$ cat config.mk
export PLATFORM = ihp-sg13g2
export DESIGN_NAME = interboard_receiver_flat
export DESIGN_NICKNAME = d
export VERILOG_FILES = /design/src/rtl/interboard_receiver_pkg.sv /design/src/rtl/interboard_receiver_if.sv /design/src/rtl/interboard_receiver_sync_2ff.sv /design/src/rtl/interboard_receiver.sv /design/src/flat_wrapper.sv
export SDC_FILE = /design/constraint.sdc
export NUM_CORES = 1
export LEC_CHECK = 0
export BUFFER_PORTS_ARGS = -buffer_cell sg13g2_buf_2
export CORE_ASPECT_RATIO = 0.6
export CORE_MARGIN = 35
export CORE_UTILIZATION = 50
export DETAILED_ROUTE_END_ITERATION = 6
export GPL_ROUTABILITY_DRIVEN = 0
export GPL_TIMING_DRIVEN = 0
export HOLD_SLACK_MARGIN = 0.05
export PLACE_DENSITY = 0.82
export SYNTH_ARGS = -nofsm -noshare
export SYNTH_HDL_FRONTEND = slang
export SYNTH_SLANG_ARGS = --single-unit
$ cat constraint.sdc
create_clock -name clk -period 1.55 [get_ports clk]
set_input_delay 0 -clock clk [delete_from_list [all_inputs] [get_ports clk]]
set_output_delay 0 -clock clk [all_outputs]
set_load 0.005 [all_outputs]
$ cat src/rtl/interboard_receiver_pkg.sv
// Shared definitions for the inter-board GPIO link (receiver and transmitter).
package interboard_receiver_pkg;

  localparam int unsigned BEAT_W        = 6;
  localparam int unsigned MSG_BEATS_DEF = 4;
  localparam int unsigned MSG_W         = 24;

  // Message field positions
  localparam int unsigned SENDER_BIT = 23;
  localparam int unsigned OPC_HI     = 22;
  localparam int unsigned OPC_LO     = 19;
  localparam int unsigned PAY_HI     = 18;
  localparam int unsigned PAY_LO     = 0;
  localparam int unsigned OPC_W      = OPC_HI - OPC_LO + 1;
  localparam int unsigned PAY_W      = PAY_HI - PAY_LO + 1;

  // Opcodes
  localparam logic [OPC_W-1:0] OP_CARD_MOVE = 4'h1;
  localparam logic [OPC_W-1:0] OP_MOUSE_POS = 4'h2;
  localparam logic [OPC_W-1:0] OP_TURN_END  = 4'h3;
  localparam logic [OPC_W-1:0] OP_RST       = 4'hF;

  typedef enum logic [1:0] {
    ST_IDLE,
    ST_CAPTURE,
    ST_ACK,
    ST_DONE
  } rx_state_e;

endpackage

$ cat src/rtl/interboard_receiver_if.sv
// Inter-board link pins: 6-bit beat bus with 4-phase req/ack handshake.
interface interboard_receiver_if;
  import interboard_receiver_pkg::*;

  logic              inter_req;
  logic [BEAT_W-1:0] inter_data;
  logic              inter_ack;

  modport master (output inter_req, output inter_data, input inter_ack);
  modport slave  (input inter_req, input inter_data, output inter_ack);

endinterface

$ cat src/rtl/interboard_receiver_sync_2ff.sv
// Two-flop synchroniser for asynchronous inputs.
module sync_2ff #(
  parameter int unsigned WIDTH = 1
) (
  input  logic             clk,
  input  logic             rst,
  input  logic [WIDTH-1:0] d,
  output logic [WIDTH-1:0] q
);

  logic [WIDTH-1:0] meta_d, meta_q;
  logic [WIDTH-1:0] sync_d, sync_q;

  // Next values of the two synchroniser stages
  always_comb begin
    meta_d = d;
    sync_d = meta_q;
  end

  // Synchroniser stage registers
  always_ff @(posedge clk) begin
    if (rst) begin
      meta_q <= '0;
      sync_q <= '0;
    end else begin
      meta_q <= meta_d;
      sync_q <= sync_d;
    end
  end

  assign q = sync_q;

endmodule

$ cat src/rtl/interboard_receiver.sv
// Receives multi-beat game messages from the opposing board and pulses them out.
module interboard_receiver
  import interboard_receiver_pkg::*;
#(
  parameter logic              PLAYER      = 1'b0,
  parameter int unsigned       MSG_BEATS   = MSG_BEATS_DEF,
  parameter int unsigned       TIMEOUT_CYC = 1_000_000,
  parameter logic [OPC_W-1:0]  RST_OP      = OP_RST
) (
  input  logic                 clk,
  input  logic                 rst,
  interboard_receiver_if.slave link,
  output logic                 msg_valid,
  output logic [OPC_W-1:0]     msg_opcode,
  output logic [PAY_W-1:0]     msg_payload,
  output logic                 remote_rst,
  output logic                 link_err
);

  localparam int unsigned      CNT_W      = $clog2(MSG_BEATS + 1);
  localparam int unsigned      TO_W       = $clog2(TIMEOUT_CYC);
  localparam logic [CNT_W-1:0] BEATS_LAST = CNT_W'(MSG_BEATS);
  localparam logic [TO_W-1:0]  TO_LAST    = TO_W'(TIMEOUT_CYC - 1);

  logic              req_s;
  logic [BEAT_W-1:0] data_s;

  sync_2ff #(.WIDTH(1)) u_sync_req (
    .clk (clk),
    .rst (rst),
    .d   (link.inter_req),
    .q   (req_s)
  );

  sync_2ff #(.WIDTH(BEAT_W)) u_sync_data (
    .clk (clk),
    .rst (rst),
    .d   (link.inter_data),
    .q   (data_s)
  );

  rx_state_e         state_d, state_q;
  logic [CNT_W-1:0]  beat_cnt_d, beat_cnt_q;
  logic [MSG_W-1:0]  shift_d, shift_q;
  logic [TO_W-1:0]   to_d, to_q;
  logic              drain_d, drain_q;
  logic              ack_d, ack_q;
  logic              valid_d, valid_q;
  logic              rr_d, rr_q;
  logic              err_d, err_q;
  logic [OPC_W-1:0]  opcode_d, opcode_q;
  logic [PAY_W-1:0]  payload_d, payload_q;
  logic              to_run;
  logic              to_expire;

  // Handshake FSM, message assembly and mid-message timeout
  always_comb begin
    state_d    = state_q;
    beat_cnt_d = beat_cnt_q;
    shift_d    = shift_q;
    drain_d    = drain_q;
    valid_d    = 1'b0;
    rr_d       = 1'b0;
    err_d      = 1'b0;
    opcode_d   = opcode_q;
    payload_d  = payload_q;

    case (state_q)
      ST_IDLE: begin
        // After an abort with req still high, wait for its release so the
        // stalled beat is not captured a second time.
        if (drain_q) begin
          if (!req_s) drain_d = 1'b0;
        end else if (req_s) begin
          state_d = ST_CAPTURE;
        end
      end
      ST_CAPTURE: begin
        shift_d    = {shift_q[MSG_W-BEAT_W-1:0], data_s};
        beat_cnt_d = beat_cnt_q + CNT_W'(1);
        state_d    = ST_ACK;
      end
      ST_ACK: begin
        if (!req_s) state_d = (beat_cnt_q == BEATS_LAST) ? ST_DONE : ST_IDLE;
      end
      ST_DONE: begin
        beat_cnt_d = '0;
        if (shift_q[SENDER_BIT] != PLAYER) begin
          valid_d   = 1'b1;
          opcode_d  = shift_q[OPC_HI:OPC_LO];
          payload_d = shift_q[PAY_HI:PAY_LO];
          rr_d      = (shift_q[OPC_HI:OPC_LO] == RST_OP);
        end
        state_d = ST_IDLE;
      end
      default: state_d = ST_IDLE;
    endcase

    to_run    = ((state_q == ST_IDLE) && (beat_cnt_q != '0)) || (state_q == ST_ACK);
    // A req fall in ACK takes priority over an expiring timeout.
    to_expire = (to_q == TO_LAST) &&
                (((state_q == ST_IDLE) && (beat_cnt_q != '0)) || ((state_q == ST_ACK) && req_s));

    if (to_expire) begin
      err_d      = 1'b1;
      beat_cnt_d = '0;
      shift_d    = '0;
      state_d    = ST_IDLE;
      drain_d    = req_s;
      to_d       = '0;
    end else if ((state_d != state_q) || !to_run) begin
      to_d = '0;
    end else begin
      to_d = to_q + TO_W'(1);
    end

    ack_d = (state_d == ST_ACK);
  end

  // State and output registers
  always_ff @(posedge clk) begin
    if (rst) begin
      state_q    <= ST_IDLE;
      beat_cnt_q <= '0;
      shift_q    <= '0;
      to_q       <= '0;
      drain_q    <= 1'b0;
      ack_q      <= 1'b0;
      valid_q    <= 1'b0;
      rr_q       <= 1'b0;
      err_q      <= 1'b0;
      opcode_q   <= '0;
      payload_q  <= '0;
    end else begin
      state_q    <= state_d;
      beat_cnt_q <= beat_cnt_d;
      shift_q    <= shift_d;
      to_q       <= to_d;
      drain_q    <= drain_d;
      ack_q      <= ack_d;
      valid_q    <= valid_d;
      rr_q       <= rr_d;
      err_q      <= err_d;
      opcode_q   <= opcode_d;
      payload_q  <= payload_d;
    end
  end

  assign link.inter_ack = ack_q;
  assign msg_valid      = valid_q;
  assign msg_opcode     = opcode_q;
  assign msg_payload    = payload_q;
  assign remote_rst     = rr_q;
  assign link_err       = err_q;

endmodule
$ cat src/flat_wrapper.sv
// flat-port wrapper written by rule: the top's interface ports become plain ports
module interboard_receiver_flat import interboard_receiver_pkg::*;
#(
  parameter logic              PLAYER      = 1'b0,
  parameter int unsigned       MSG_BEATS   = MSG_BEATS_DEF,
  parameter int unsigned       TIMEOUT_CYC = 1_000_000,
  parameter logic [OPC_W-1:0]  RST_OP      = OP_RST
)
  (clk, rst, msg_valid, msg_opcode, msg_payload, remote_rst, link_err, link_inter_req, link_inter_data, link_inter_ack);
  interboard_receiver_if link_i ();
  input  logic clk;
  input  logic rst;
  output logic msg_valid;
  output logic [OPC_W-1:0] msg_opcode;
  output logic [PAY_W-1:0] msg_payload;
  output logic remote_rst;
  output logic link_err;
  input wire logic [$bits(link_i.inter_req)-1:0] link_inter_req;
  input wire logic [$bits(link_i.inter_data)-1:0] link_inter_data;
  output wire logic [$bits(link_i.inter_ack)-1:0] link_inter_ack;
  assign link_i.inter_req = link_inter_req;
  assign link_i.inter_data = link_inter_data;
  assign link_inter_ack = link_i.inter_ack;
  interboard_receiver #(.PLAYER(PLAYER), .MSG_BEATS(MSG_BEATS), .TIMEOUT_CYC(TIMEOUT_CYC), .RST_OP(RST_OP)) u_core (.clk(clk), .rst(rst), .link(link_i), .msg_valid(msg_valid), .msg_opcode(msg_opcode), .msg_payload(msg_payload), .remote_rst(remote_rst), .link_err(link_err));
endmodule
# Word level (Yosys, flattened, before mapping)

Cells that the tools add are included.

Bits in registers: 91
Latch bits: 0
Memory bits (writable): 0
ROM bits: 0
Output and inout bits: 27
Logic and storage cells: 56
Memories: 0

Add/sub/neg operators: 2
Multipliers: 0
Div/mod/pow operators: 0
Magnitude comparators: 0
Equal/unequal tests: 8
Shift-type cells: 0
Multiplexer cells: 13
Bitwise logic cells: 2
Reduce and logical (&&, ||, !) cells: 16

Operator list:

| cell                  | count |
|---|---|
| $add 20x1->20 const B | 1 |
| $eq 20x20->1 const B  | 1 |
| $mux 2                | 5 |
| $pmux 2 s4            | 1 |
| $eq 2x2->1 const B    | 3 |
| $mux 1                | 6 |
| $pmux 3 s2            | 1 |
| $reduce_or 3->1       | 2 |
| $eq 4x4->1 const B    | 1 |
| $reduce_bool 2->1     | 2 |
| $reduce_or 2->1       | 2 |
| $add 3x1->3 const B   | 1 |
| $eq 3x3->1 const B    | 1 |
| $logic_and 1x1->1     | 3 |
| $logic_or 1x1->1      | 3 |
| $reduce_bool 3->1     | 1 |
| $eq 2x1->1 const B    | 1 |
| $logic_not 2->1       | 1 |
| $ne 2x2->1            | 1 |
| $not 1->1             | 2 |
| $reduce_and 2->1      | 1 |
| $logic_not 1->1       | 1 |

# Depth between registers and ports, before layout

Gate-level depths: netlist (run 1).

Depth in word-level cells: 7
Mapped depth: 8

# Cells and area by module

From an unflattened synthesis (run 1), not the netlist that was laid out.

Cell total of the unflattened synthesis: 402
Area total of the unflattened synthesis: 7,520.6 µm²

Modules (own cells, without submodules):

| module                        | instances | cells an instance | area each (µm²) | seq. area each (µm²) |
|---|---|---|---|---|
| interboard_receiver           | 1         | 371               | 6,611.6         | 3,772.1 |
| sync_2ff (u_core.u_sync_data) | 1         | 26                | 785.6           | 587.9 |
| sync_2ff (u_core.u_sync_req)  | 1         | 5                 | 123.4           | 98.0 |

# Least setup slack after synthesis (run 1)

Ideal clock, no wire load.

Path kind: reg-to-reg
Start point: reg u_core.to_q[0]
End point: reg u_core.shift_q[12]
Arrival: 1.061 ns
Required time: 1.424 ns
Path slack: 0.363 ns
Cell stages (with the launch flop): 9
Buffers on the path: 4
Clock period less this slack: 1.187 ns
Cell sequence: dfrbpq_1 -> and4_1 -> buf_2 -> and3_1 -> buf_4 -> and4_1 -> buf_8 -> buf_8 -> nor3_1

Word-level cells in the longest chain between the ends: 3

Ends and longest elaborated chain:

| item                      | RTL line                   | RTL |
|---|---|---|
| from (decl)               | interboard_receiver.sv:45  | `logic [TO_W-1:0] to_d, to_q;` |
| from (signal assigned)    | interboard_receiver.sv:138 | `to_q <= to_d;` |
| $eq 20x20->1              | interboard_receiver.sv:101 | `to_expire = (to_q == TO_LAST) &&` |
| $logic_and 1x1->1         | interboard_receiver.sv:101 |  |
| $reduce_or 2->1 (no line) | n/a                        |  |
| to (signal assigned)      | interboard_receiver.sv:137 | `shift_q <= shift_d;` |
| to (decl)                 | interboard_receiver.sv:44  | `logic [MSG_W-1:0] shift_d, shift_q;` |

No other way between the ends.
A chain may end at the register's enable or synchronous reset.

# Worst setup path in the final report (run 1)

Start point: reg u_core.to_q[1]
End point: reg u_core.shift_q[17]

The elaborated chain is that of the path after synthesis.

==> flow_metrics.py, run 1 <==
metrics = {
    "floorplan": {
        "die_area_um2": 37400,
        "well_tap_count": 0,
        "die_w_um": 227,
        "io-pin-count": 36,
        "die_y_um": 164,
        "coreArea_um2": 14200,
        "start_util_pct": 52.2,
        "std_cell_rows": 24,
    },
    "sta": {
        "fin_crit_sh_pct": 93.2,
        "rsz0062_at_grt": "yes",
        "hold_violations": 0,
        "drv_fanout": 1,
        "finalSetupViolCount": 0,
        "worstMarginPinSlew_ns": 0.407,
        "finalClockSkew_ns": 0.00873,
        "fmax_ghz": 0.692,
        "finalWorstSetupSlack_ns": 0.105,
        "fin_crit_ns": 1.44,
        "relSlewSlack_pct": 83.8,
        "drv_slew": 0,
        "holdWs_ns": 0.229,
    },
    "setup_path": {
        "crit_fanout": 8,
        "required_ns": 1.72,
        "rr_startpoint": "u_core.to_q[1]",
        "worstReg2RegEnd": "u_core.shift_q[17]",
        "r2r_slack_ns": 0.11,
        "crit_arrival_ns": 1.61,
        "start_kind": "flip-flop",
        "cp-end-kind": "flip-flop",
        "reg2reg_depth": 10,
        "crit_type": "reg -> reg",
    },
    "pwr": {
        "seqPwrFrac_pct": 57.5,
        "comb_power_share_pct": 2.0,
        "peakVddDrop_mv": 6.34,
        "pwr-share-clk_pct": 40.5,
        "leakagePower_nw": 350,
        "power_density_nw_per_um2": 580,
        "power_switching_mw": 0.784,
        "p_sw_share_pct": 14.1,
        "p_int_mw": 4.79,
    },
    "worst_hold_path": {
        "whs_path_depth": 3,
        "min_from": "link_inter_data[0]",
        "hp-class": "in -> reg",
        "holdPathEnd": "u_core.u_sync_data.meta_q[0]",
    },
    "drt": {
        "ant_nets": 0,
        "drc": 0,
        "vias_per_cell": 5.66,
        "drtPass1Iterations": 4,
        "wl_mm": 14.9,
        "vias": 3352,
        "drt-initial-drc-count": 291,
        "wire_per_inst_um": 25.1,
    },
    "clock_network": {
        "path_clk_slew_ns": 0.03,
        "cts_tree": "built",
        "clk_latency_ns": 0.30,
        "htree_num_levels": 4,
        "root_buffer": "buf_8",
        "cts_max_path_buffers": 2,
        "cts_sinks": 91,
        "cts-buffers-inserted": 17,
    },
    "grt": {
        "grt_max_degree": 17,
        "grt_overflow_total": 0,
        "grt_pass1_vias": 3610,
        "antenna_found_initial": 0,
        "grt_usage_pct": 5.41,
        "grt_pass1_wl_mm": 23.2,
    },
    "placed_design": {
        "dpl_worst_slack_ns": -0.201,
        "dp_hpwl_mm": 11.1,
        "io_buffers": 34,
    },
    "run_status": {
        "violations": "fanout limit",
        "status": "complete, but fails checks",
    },
    "cells_and_area": {
        "mostFrequentLayoutCells": "91 x tiehi, 88 x dfrbpq_1, 51 x a21oi_1, 49 x nand2_1, 48 x buf_1",
        "regArea_um2": 4460,
        "fillCellCount": 666,
        "antennaDiodeCount": 0,
        "final_common_cell": "tiehi",
        "layout-drive-gt1-share_pct": 12.5,
        "syn2layout_area_growth_pct": 29.5,
        "multi_input_area_um2": 2600,
        "fin_nets": 598,
    },
    "yosys": {
        "yosys_warnings": 1,
        "ys_seq_elements": 91,
        "syn_area_um2": 7430,
        "synth-main-ff-cell": "dfrbpq_1",
        "synthCells": 407,
        "yosysSeqAreaShare_pct": 60.0,
        "ys_types": 28,
        "syn_area_per_cell_um2": 18.3,
    },
    "flow_run": {
        "cap_viol_max_count": 0,
    },
}
registers in the layout, summed over array words and instances (netlist names):
| name | count |
|---|---|
| u_core.msg_valid | 1 |
| u_core.link_err | 1 |
| u_core.link.inter_ack | 1 |
| u_core.msg_opcode | 4 |
| u_core.msg_payload | 19 |
| u_core.remote_rst | 1 |
| u_core.u_sync_req.meta_q | 1 |
| u_core.shift_q | 24 |
| u_core.beat_cnt_q | 3 |
| u_core.drain_q | 1 |
| u_core.u_sync_req.q | 1 |
| u_core.u_sync_data.q | 6 |
| u_core.to_q | 20 |
| u_core.state_q | 2 |
| u_core.u_sync_data.meta_q | 6 |
power by group through the flow:
stage                     clock network (mW)  logic [mW]  registers, mW
after floorplan                            0      0.0632           3.23
after global placement                     0      0.0820           3.23
after detailed placement                   0      0.0940           3.23
after CTS                               2.29       0.107           3.21
after global routing                    2.38       0.127           3.20
final                                   2.26       0.113           3.21
worst max-delay path: stages, from the launching register on:
cell and delay [ns]:
dfrbpq_2 0.20, and4_1 0.18, buf_8 0.09, and3_1 0.12
buf_4 0.10, buf_8 0.08, and4_1 0.18, buf_8 0.11
buf_8 0.07, buf_2 0.11, nor3_1 0.06
cells in the mapped netlist, drive strengths merged (2+ instances only):
| library cell | n | area share (%) |
|---|---|---|
| or4 | 2 | 0.39 |
| and3 | 3 | 0.51 |
| inv | 9 | 0.66 |
| a21o | 2 | 0.34 |
| nor3 | 45 | 5.5 |
| nor4 | 6 | 0.88 |
| xnor2 | 10 | 2.0 |
| a22oi | 2 | 0.29 |
| nor2 | 10 | 0.98 |
| dfrbpq | 91 | 60 |
| o21ai | 7 | 0.85 |
| or3 | 4 | 0.68 |
| buf | 34 | 4.7 |
| nand3 | 9 | 1.1 |
| a21oi | 51 | 6.2 |
| nand4 | 11 | 1.6 |
| xor2 | 4 | 0.78 |
| nand2 | 49 | 4.8 |
| nor2b | 43 | 5.3 |
| a221oi | 7 | 1.4 |
| and4 | 3 | 0.59 |
| or2 | 2 | 0.24 |
final cells by class:
cell class	count	share of cell area, %
plain buffers	34	3.75
clock buffers	17	7.79
clock inverters	5	0.283
inverters	9	0.509
multi-input cells	272	27.0
flip-flops and latches	91	46.4
tie cells	91	6.86
repair buffers	73	7.37
how the worst max path moves through the flow:
stage,slack (ns),to,from,cells past startpoint
2_1_floorplan,0.36,u_core.shift_q[12],u_core.to_q[0],8
3_3_place_gp,0.24,u_core.link.inter_ack,u_core.to_q[0],8
3_5_place_dp,-0.20,u_core.link.inter_ack,u_core.to_q[0],10
4_1_cts,0.01,u_core.link.inter_ack,u_core.to_q[2],10
5_1_grt,-0.007,u_core.beat_cnt_q[1],u_core.state_q[1],9
6_report,0.11,u_core.shift_q[17],u_core.to_q[1],10
stage by stage:
step	TNS (ns)	utilization, %	cells	total power, mW	instance area (µm²)
global route	-0.0156	67.6	592	5.72	9620
global placement	0	58.9	531	3.32	8390
detailed placement	-4.97	60.3	558	3.33	8590
CTS	0	66.8	588	5.61	9510
finish	0	67.6	592	5.58	9620
floorplan	0	-	497	3.30	8080
kinds of logic (layout without fill, tap and decap cells):
kind of cell | Yosys count | count (layout) | share of synthesized area (%)
AO/OA/AOI/OAI | 69 | 69 | 9.08
AND/OR/NAND/NOR | 189 | 189 | 22.8
other | 1 | 91 | 0.0977
flip-flops | 91 | 91 | 60.0
buffers and inverters | 43 | 138 | 5.32
XOR/XNOR | 14 | 14 | 2.74
timing repair:
item,4_1_cts,5_1_grt
setup endpoints to repair,32,34
gates resized for setup,8,13
setup buffers,0,4
endpoints found under the hold margin,9,0
pin swaps,0,0
hold buffers,8,0
per-layer routing:
layer   wire length [µm]  part of all wire (%)  up-vias  track usage, %
Metal1                 -                     -     1757               -
Metal3              7260                    49       79            9.69
Metal5                 0                     0        -               0
Metal4               533                   3.6        0               0
Metal2              7060                    48     1516            12.2
Note: power is estimated with default switching activity, not from simulation.
==> inputs of run 2 (changes only) <==
Settings changed: CORE_ASPECT_RATIO 0.6 to 0.75.
==> flow_metrics.py, run 2 (synthesized netlist as in run 1, its figures left out) <==
metrics = {
    "drt": {
        "drc": 0,
        "wire_per_inst_um": 23.7,
        "ant_nets": 0,
        "drt-initial-drc-count": 165,
        "vias": 3243,
        "wl_mm": 13.9,
        "drtPass1Iterations": 4,
        "vias_per_cell": 5.52,
    },
    "worst_hold_path": {
        "hp-class": "in -> reg",
    },
    "setup_path": {
        "r2r_slack_ns": 0.06,
        "crit_type": "reg -> reg",
        "required_ns": 1.72,
        "crit_fanout": 8,
        "start_kind": "flip-flop",
        "crit_arrival_ns": 1.66,
        "cp-end-kind": "flip-flop",
    },
    "cells_and_area": {
        "layout-drive-gt1-share_pct": 12.1,
        "syn2layout_area_growth_pct": 28.4,
        "final_common_cell": "tiehi",
        "fillCellCount": 692,
        "antennaDiodeCount": 0,
        "multi_input_area_um2": 2570,
        "fin_nets": 594,
        "max_flop_register": "u_core.shift_q",
        "mostFrequentLayoutCells": "91 x tiehi, 88 x dfrbpq_1, 51 x a21oi_1, 49 x nand2_1, 45 x nor3_1",
        "largest_reg_flops": 24,
        "post_layout_nonfiller_instances": 588,
        "regArea_um2": 4460,
    },
    "pwr": {
        "p_int_mw": 4.79,
        "peakVddDrop_mv": 11.1,
        "p_sw_share_pct": 14.0,
        "leakagePower_nw": 358,
        "power_density_nw_per_um2": 584,
        "comb_power_share_pct": 2.0,
        "seqPwrFrac_pct": 57.6,
        "pwr-share-clk_pct": 40.5,
        "power_switching_mw": 0.778,
    },
    "grt": {
        "grt_max_degree": 17,
        "grt_pass1_wl_mm": 22.1,
        "grt_pass1_vias": 3363,
        "antenna_found_initial": 0,
        "grt_overflow_total": 0,
        "grt_usage_pct": 5.14,
    },
    "sta": {
        "finalClockSkew_ns": 0.00733,
        "rsz0062_at_grt": "no",
        "drv_fanout": 1,
        "worstMarginPinSlew_ns": 0.396,
        "fin_crit_sh_pct": 96.2,
        "relSlewSlack_pct": 84.2,
        "fin_crit_ns": 1.49,
        "drv_slew": 0,
        "finalWorstSetupSlack_ns": 0.0596,
        "fmax_ghz": 0.671,
        "hold_violations": 0,
        "finalSetupViolCount": 0,
    },
    "clock_network": {
        "cts-buffers-inserted": 17,
        "clk_latency_ns": 0.29,
        "root_buffer": "buf_8",
        "path_clk_slew_ns": 0.03,
        "cts_sinks": 91,
        "post-cts-setup-buffers": 0,
        "cts_tree": "built",
        "htree_num_levels": 4,
        "cts_max_path_buffers": 2,
    },
    "floorplan": {
        "start_util_pct": 51.8,
        "die_area_um2": 37000,
        "die_w_um": 211,
        "die_y_um": 176,
        "io-pin-count": 36,
        "coreArea_um2": 14400,
        "std_cell_rows": 27,
        "well_tap_count": 0,
    },
    "run_status": {
        "status": "complete, but fails checks",
        "violations": "fanout limit",
    },
    "placed_design": {
        "dpl_worst_slack_ns": -0.155,
        "dp.cells": 558,
        "io_buffers": 34,
        "dp_hpwl_mm": 10.4,
    },
    "flow_run": {
        "cap_viol_max_count": 0,
    },
}
## run 2: cell count changes in the layout (fill, tap and decap cells not counted)
| cell | before | now |
|---|---|---|
| buf_1 | 48 | 44 |
| buf_4 | 5 | 7 |
| buf_8 | 8 | 6 |
| nor4_1 | 3 | 6 |
| nor4_2 | 3 | 0 |
## run 2: worst paths after layout
kind                                start                      endpoint  cells past startpoint
max                        u_core.to_q[0]            u_core.shift_q[17]                     10
min reg2reg  u_core.u_sync_data.meta_q[2]       u_core.u_sync_data.q[2]                      1
min                    link_inter_data[4]  u_core.u_sync_data.meta_q[4]                      3
max reg2reg                u_core.to_q[0]            u_core.shift_q[17]                     10
## run 2: per-stage QoR
| step | power [mW] | instance area, µm² | util (%) | hold slack, ns | TNS [ns] |
|---|---|---|---|---|---|
| 3_3_place_gp | 3.32 | 8390 | 58.5 | 0.154 | 0 |
| 6_report | 5.57 | 9540 | 66.5 | 0.232 | 0 |
| 3_5_place_dp | 3.33 | 8590 | 59.8 | 0.156 | -3.74 |
| 5_1_grt | 5.71 | 9540 | 66.5 | 0.212 | 0 |
| 4_1_cts | 5.60 | 9510 | 66.2 | 0.213 | 0 |
| 2_1_floorplan | 3.30 | 8080 | - | 0.0901 | 0 |
## run 2: layout make-up
cell class	instances	area share, %
Sequential cell	91	46.8
Tie cell	91	6.92
Clock inverter	5	0.285
Buffer	34	3.69
Timing Repair Buffer	69	7.04
Clock buffer	17	7.85
Inverter	9	0.513
Multi-Input combinational cell	272	26.9
## run 2: repair_timing
item | in CTS | in global routing
hold endpoints to repair | 9 | 0
hold buffers | 8 | 0
endpoints found under the setup margin | 32 | 32
gates resized for setup | 7 | 9
## run 2: power by group through the flow
| stage | registers, mW | logic, mW | clock network [mW] |
|---|---|---|---|
| 6_report | 3.21 | 0.111 | 2.25 |
| 5_1_grt | 3.21 | 0.124 | 2.38 |
| 4_1_cts | 3.21 | 0.105 | 2.29 |
| 3_5_place_dp | 3.23 | 0.0918 | 0 |
| 3_3_place_gp | 3.23 | 0.0812 | 0 |
| 2_1_floorplan | 3.23 | 0.0632 | 0 |
## run 2: per-layer routing
metal / vias up / global-route usage [%] / routed length [µm]
Metal3: 74 / 8.61 / 6370
Metal5: - / 0 / 0
Metal1: 1740 / - / -
Metal4: 0 / 0.0582 / 463
Metal2: 1429 / 12.3 / 7090
## run 2: critical path, cell delays in order (launching register included)
cell	delay, ns
dfrbpq_2	0.21
and4_1	0.17
buf_4	0.11
and3_1	0.13
buf_4	0.10
buf_4	0.12
and4_1	0.17
buf_8	0.10
buf_8	0.07
buf_2	0.11
nor3_1	0.06
==> inputs of run 3 (changes only) <==
Settings changed: CTS_BUF_LIST set to sg13g2_buf_4.
==> flow_metrics.py, run 3 (synthesized netlist as in run 1, its figures left out) <==
metrics = {
    "clock_network": {
        "clk_latency_ns": 0.29,
        "htree_num_levels": 4,
        "post-cts-setup-buffers": 0,
        "cts-buffers-inserted": 17,
        "path_clk_slew_ns": 0.05,
        "cts_sinks": 91,
        "root_buffer": "buf_4",
        "cts_tree": "built",
        "cts_max_path_buffers": 2,
    },
    "pwr": {
        "peakVddDrop_mv": 9.35,
        "p_total_mw": 4.21,
        "power_density_nw_per_um2": 466,
        "leakagePower_nw": 372,
    },
    "worst_hold_path": {
        "hp-class": "in -> reg",
        "whs_path_depth": 3,
    },
    "cells_and_area": {
        "final_common_cell": "tiehi",
        "max_flop_register": "u_core.shift_q",
        "syn2layout_area_growth_pct": 21.5,
        "largest_reg_flops": 24,
        "final_area_um2": 9030,
        "antennaDiodeCount": 0,
        "mostFrequentLayoutCells": "91 x tiehi, 88 x dfrbpq_1, 51 x a21oi_1, 49 x nand2_1, 47 x buf_1",
        "regArea_um2": 4460,
        "fin_nets": 594,
        "fillCellCount": 739,
        "layout-drive-gt1-share_pct": 11.6,
        "multi_input_area_um2": 2570,
    },
    "drt": {
        "drc": 0,
        "wire_per_inst_um": 22.7,
        "vias": 3202,
        "drtPass1Iterations": 4,
        "drt-initial-drc-count": 152,
        "wl_mm": 13.3,
        "ant_nets": 0,
        "vias_per_cell": 5.45,
    },
    "sta": {
        "fin_crit_sh_pct": 95.7,
        "fmax_ghz": 0.674,
        "rsz0062_at_grt": "no",
        "worstMarginPinSlew_ns": 0.369,
        "relSlewSlack_pct": 85.3,
        "drv_fanout": 1,
        "hold_violations": 0,
        "fin_crit_ns": 1.48,
        "holdWs_ns": 0.229,
        "finalWorstSetupSlack_ns": 0.0662,
        "finalClockSkew_ns": 0.00782,
        "finalSetupViolCount": 0,
        "finalSetupTns_ns": 0,
        "drv_slew": 0,
    },
    "floorplan": {
        "die_w_um": 211,
        "coreArea_um2": 14400,
        "start_util_pct": 51.8,
        "well_tap_count": 0,
        "std_cell_rows": 27,
        "die_y_um": 176,
        "io-pin-count": 36,
        "die_area_um2": 37000,
    },
    "setup_path": {
        "crit_type": "reg -> reg",
        "crit_arrival_ns": 1.65,
        "reg2reg_depth": 10,
        "required_ns": 1.72,
        "start_kind": "flip-flop",
        "crit_fanout": 8,
        "cp-end-kind": "flip-flop",
    },
    "placed_design": {
        "io_buffers": 34,
        "place_area_um2": 8590,
        "dpl_worst_slack_ns": -0.155,
        "dp_hpwl_mm": 10.4,
    },
    "grt": {
        "grt_usage_pct": 4.93,
        "grt_pass1_wl_mm": 21.3,
        "antenna_found_initial": 0,
        "grt_overflow_total": 0,
        "grt_max_degree": 17,
        "grt_pass1_vias": 3326,
    },
    "run_status": {
        "violations": "fanout limit",
        "status": "complete, but fails checks",
    },
    "flow_run": {
        "cap_viol_max_count": 0,
    },
}
-- run 3: worst max-delay path, cell delays in order (launching register included) --
cell      delay (ns)
dfrbpq_2        0.22
and4_1          0.17
buf_4           0.11
and3_1          0.13
buf_4           0.10
buf_4           0.11
and4_1          0.17
buf_8           0.10
buf_8           0.07
buf_2           0.11
nor3_1          0.06
-- run 3: layer usage --
metal,vias up,track usage [%],routed length [µm]
Metal3,67,8.27,6270
Metal2,1388,11.8,6680
Metal1,1747,-,-
Metal4,0,0,378
Metal5,-,0,0
-- run 3: path summary, 6_finish.rpt --
path	startpoint	slack [ns]	end
hold / removal	link_inter_data[4]	0.23	u_core.u_sync_data.meta_q[4]
hold reg to reg	u_core.u_sync_data.meta_q[2]	0.26	u_core.u_sync_data.q[2]
setup / recovery	u_core.to_q[0]	0.07	u_core.to_q[2]
setup reg to reg	u_core.to_q[0]	0.07	u_core.to_q[2]
-- run 3: where the power goes --
group / switching (mW) / internal [mW]
Sequential: 0.00515 / 3.19
Combinational: 0.0707 / 0.0387
Clock: 0.496 / 0.410
Total: 0.572 / 3.64
-- run 3: metrics by stage --
stage	instances	utilization [%]
after floorplan	497	-
after detailed placement	558	59.8
after global placement	531	58.5
after global routing	588	62.9
final	588	62.9
after CTS	588	62.7
-- run 3: final cells by class --
| type | instances | share of cell area (%) |
|---|---|---|
| repair buffers | 69 | 7.32 |
| tie cells | 91 | 7.32 |
| inverters | 9 | 0.543 |
| flip-flops and latches | 91 | 49.4 |
| clock buffers | 17 | 2.73 |
| plain buffers | 34 | 3.90 |
| clock inverters | 5 | 0.301 |
| multi-input cells | 272 | 28.5 |
-- run 3: repair_timing --
item                                    CTS  global route
gates cloned                              0             0
resized for setup                         7             5
pin swaps                                 0             0
endpoints found under the hold margin     9             0
endpoints found under the setup margin   32            32
hold buffers                              8             0
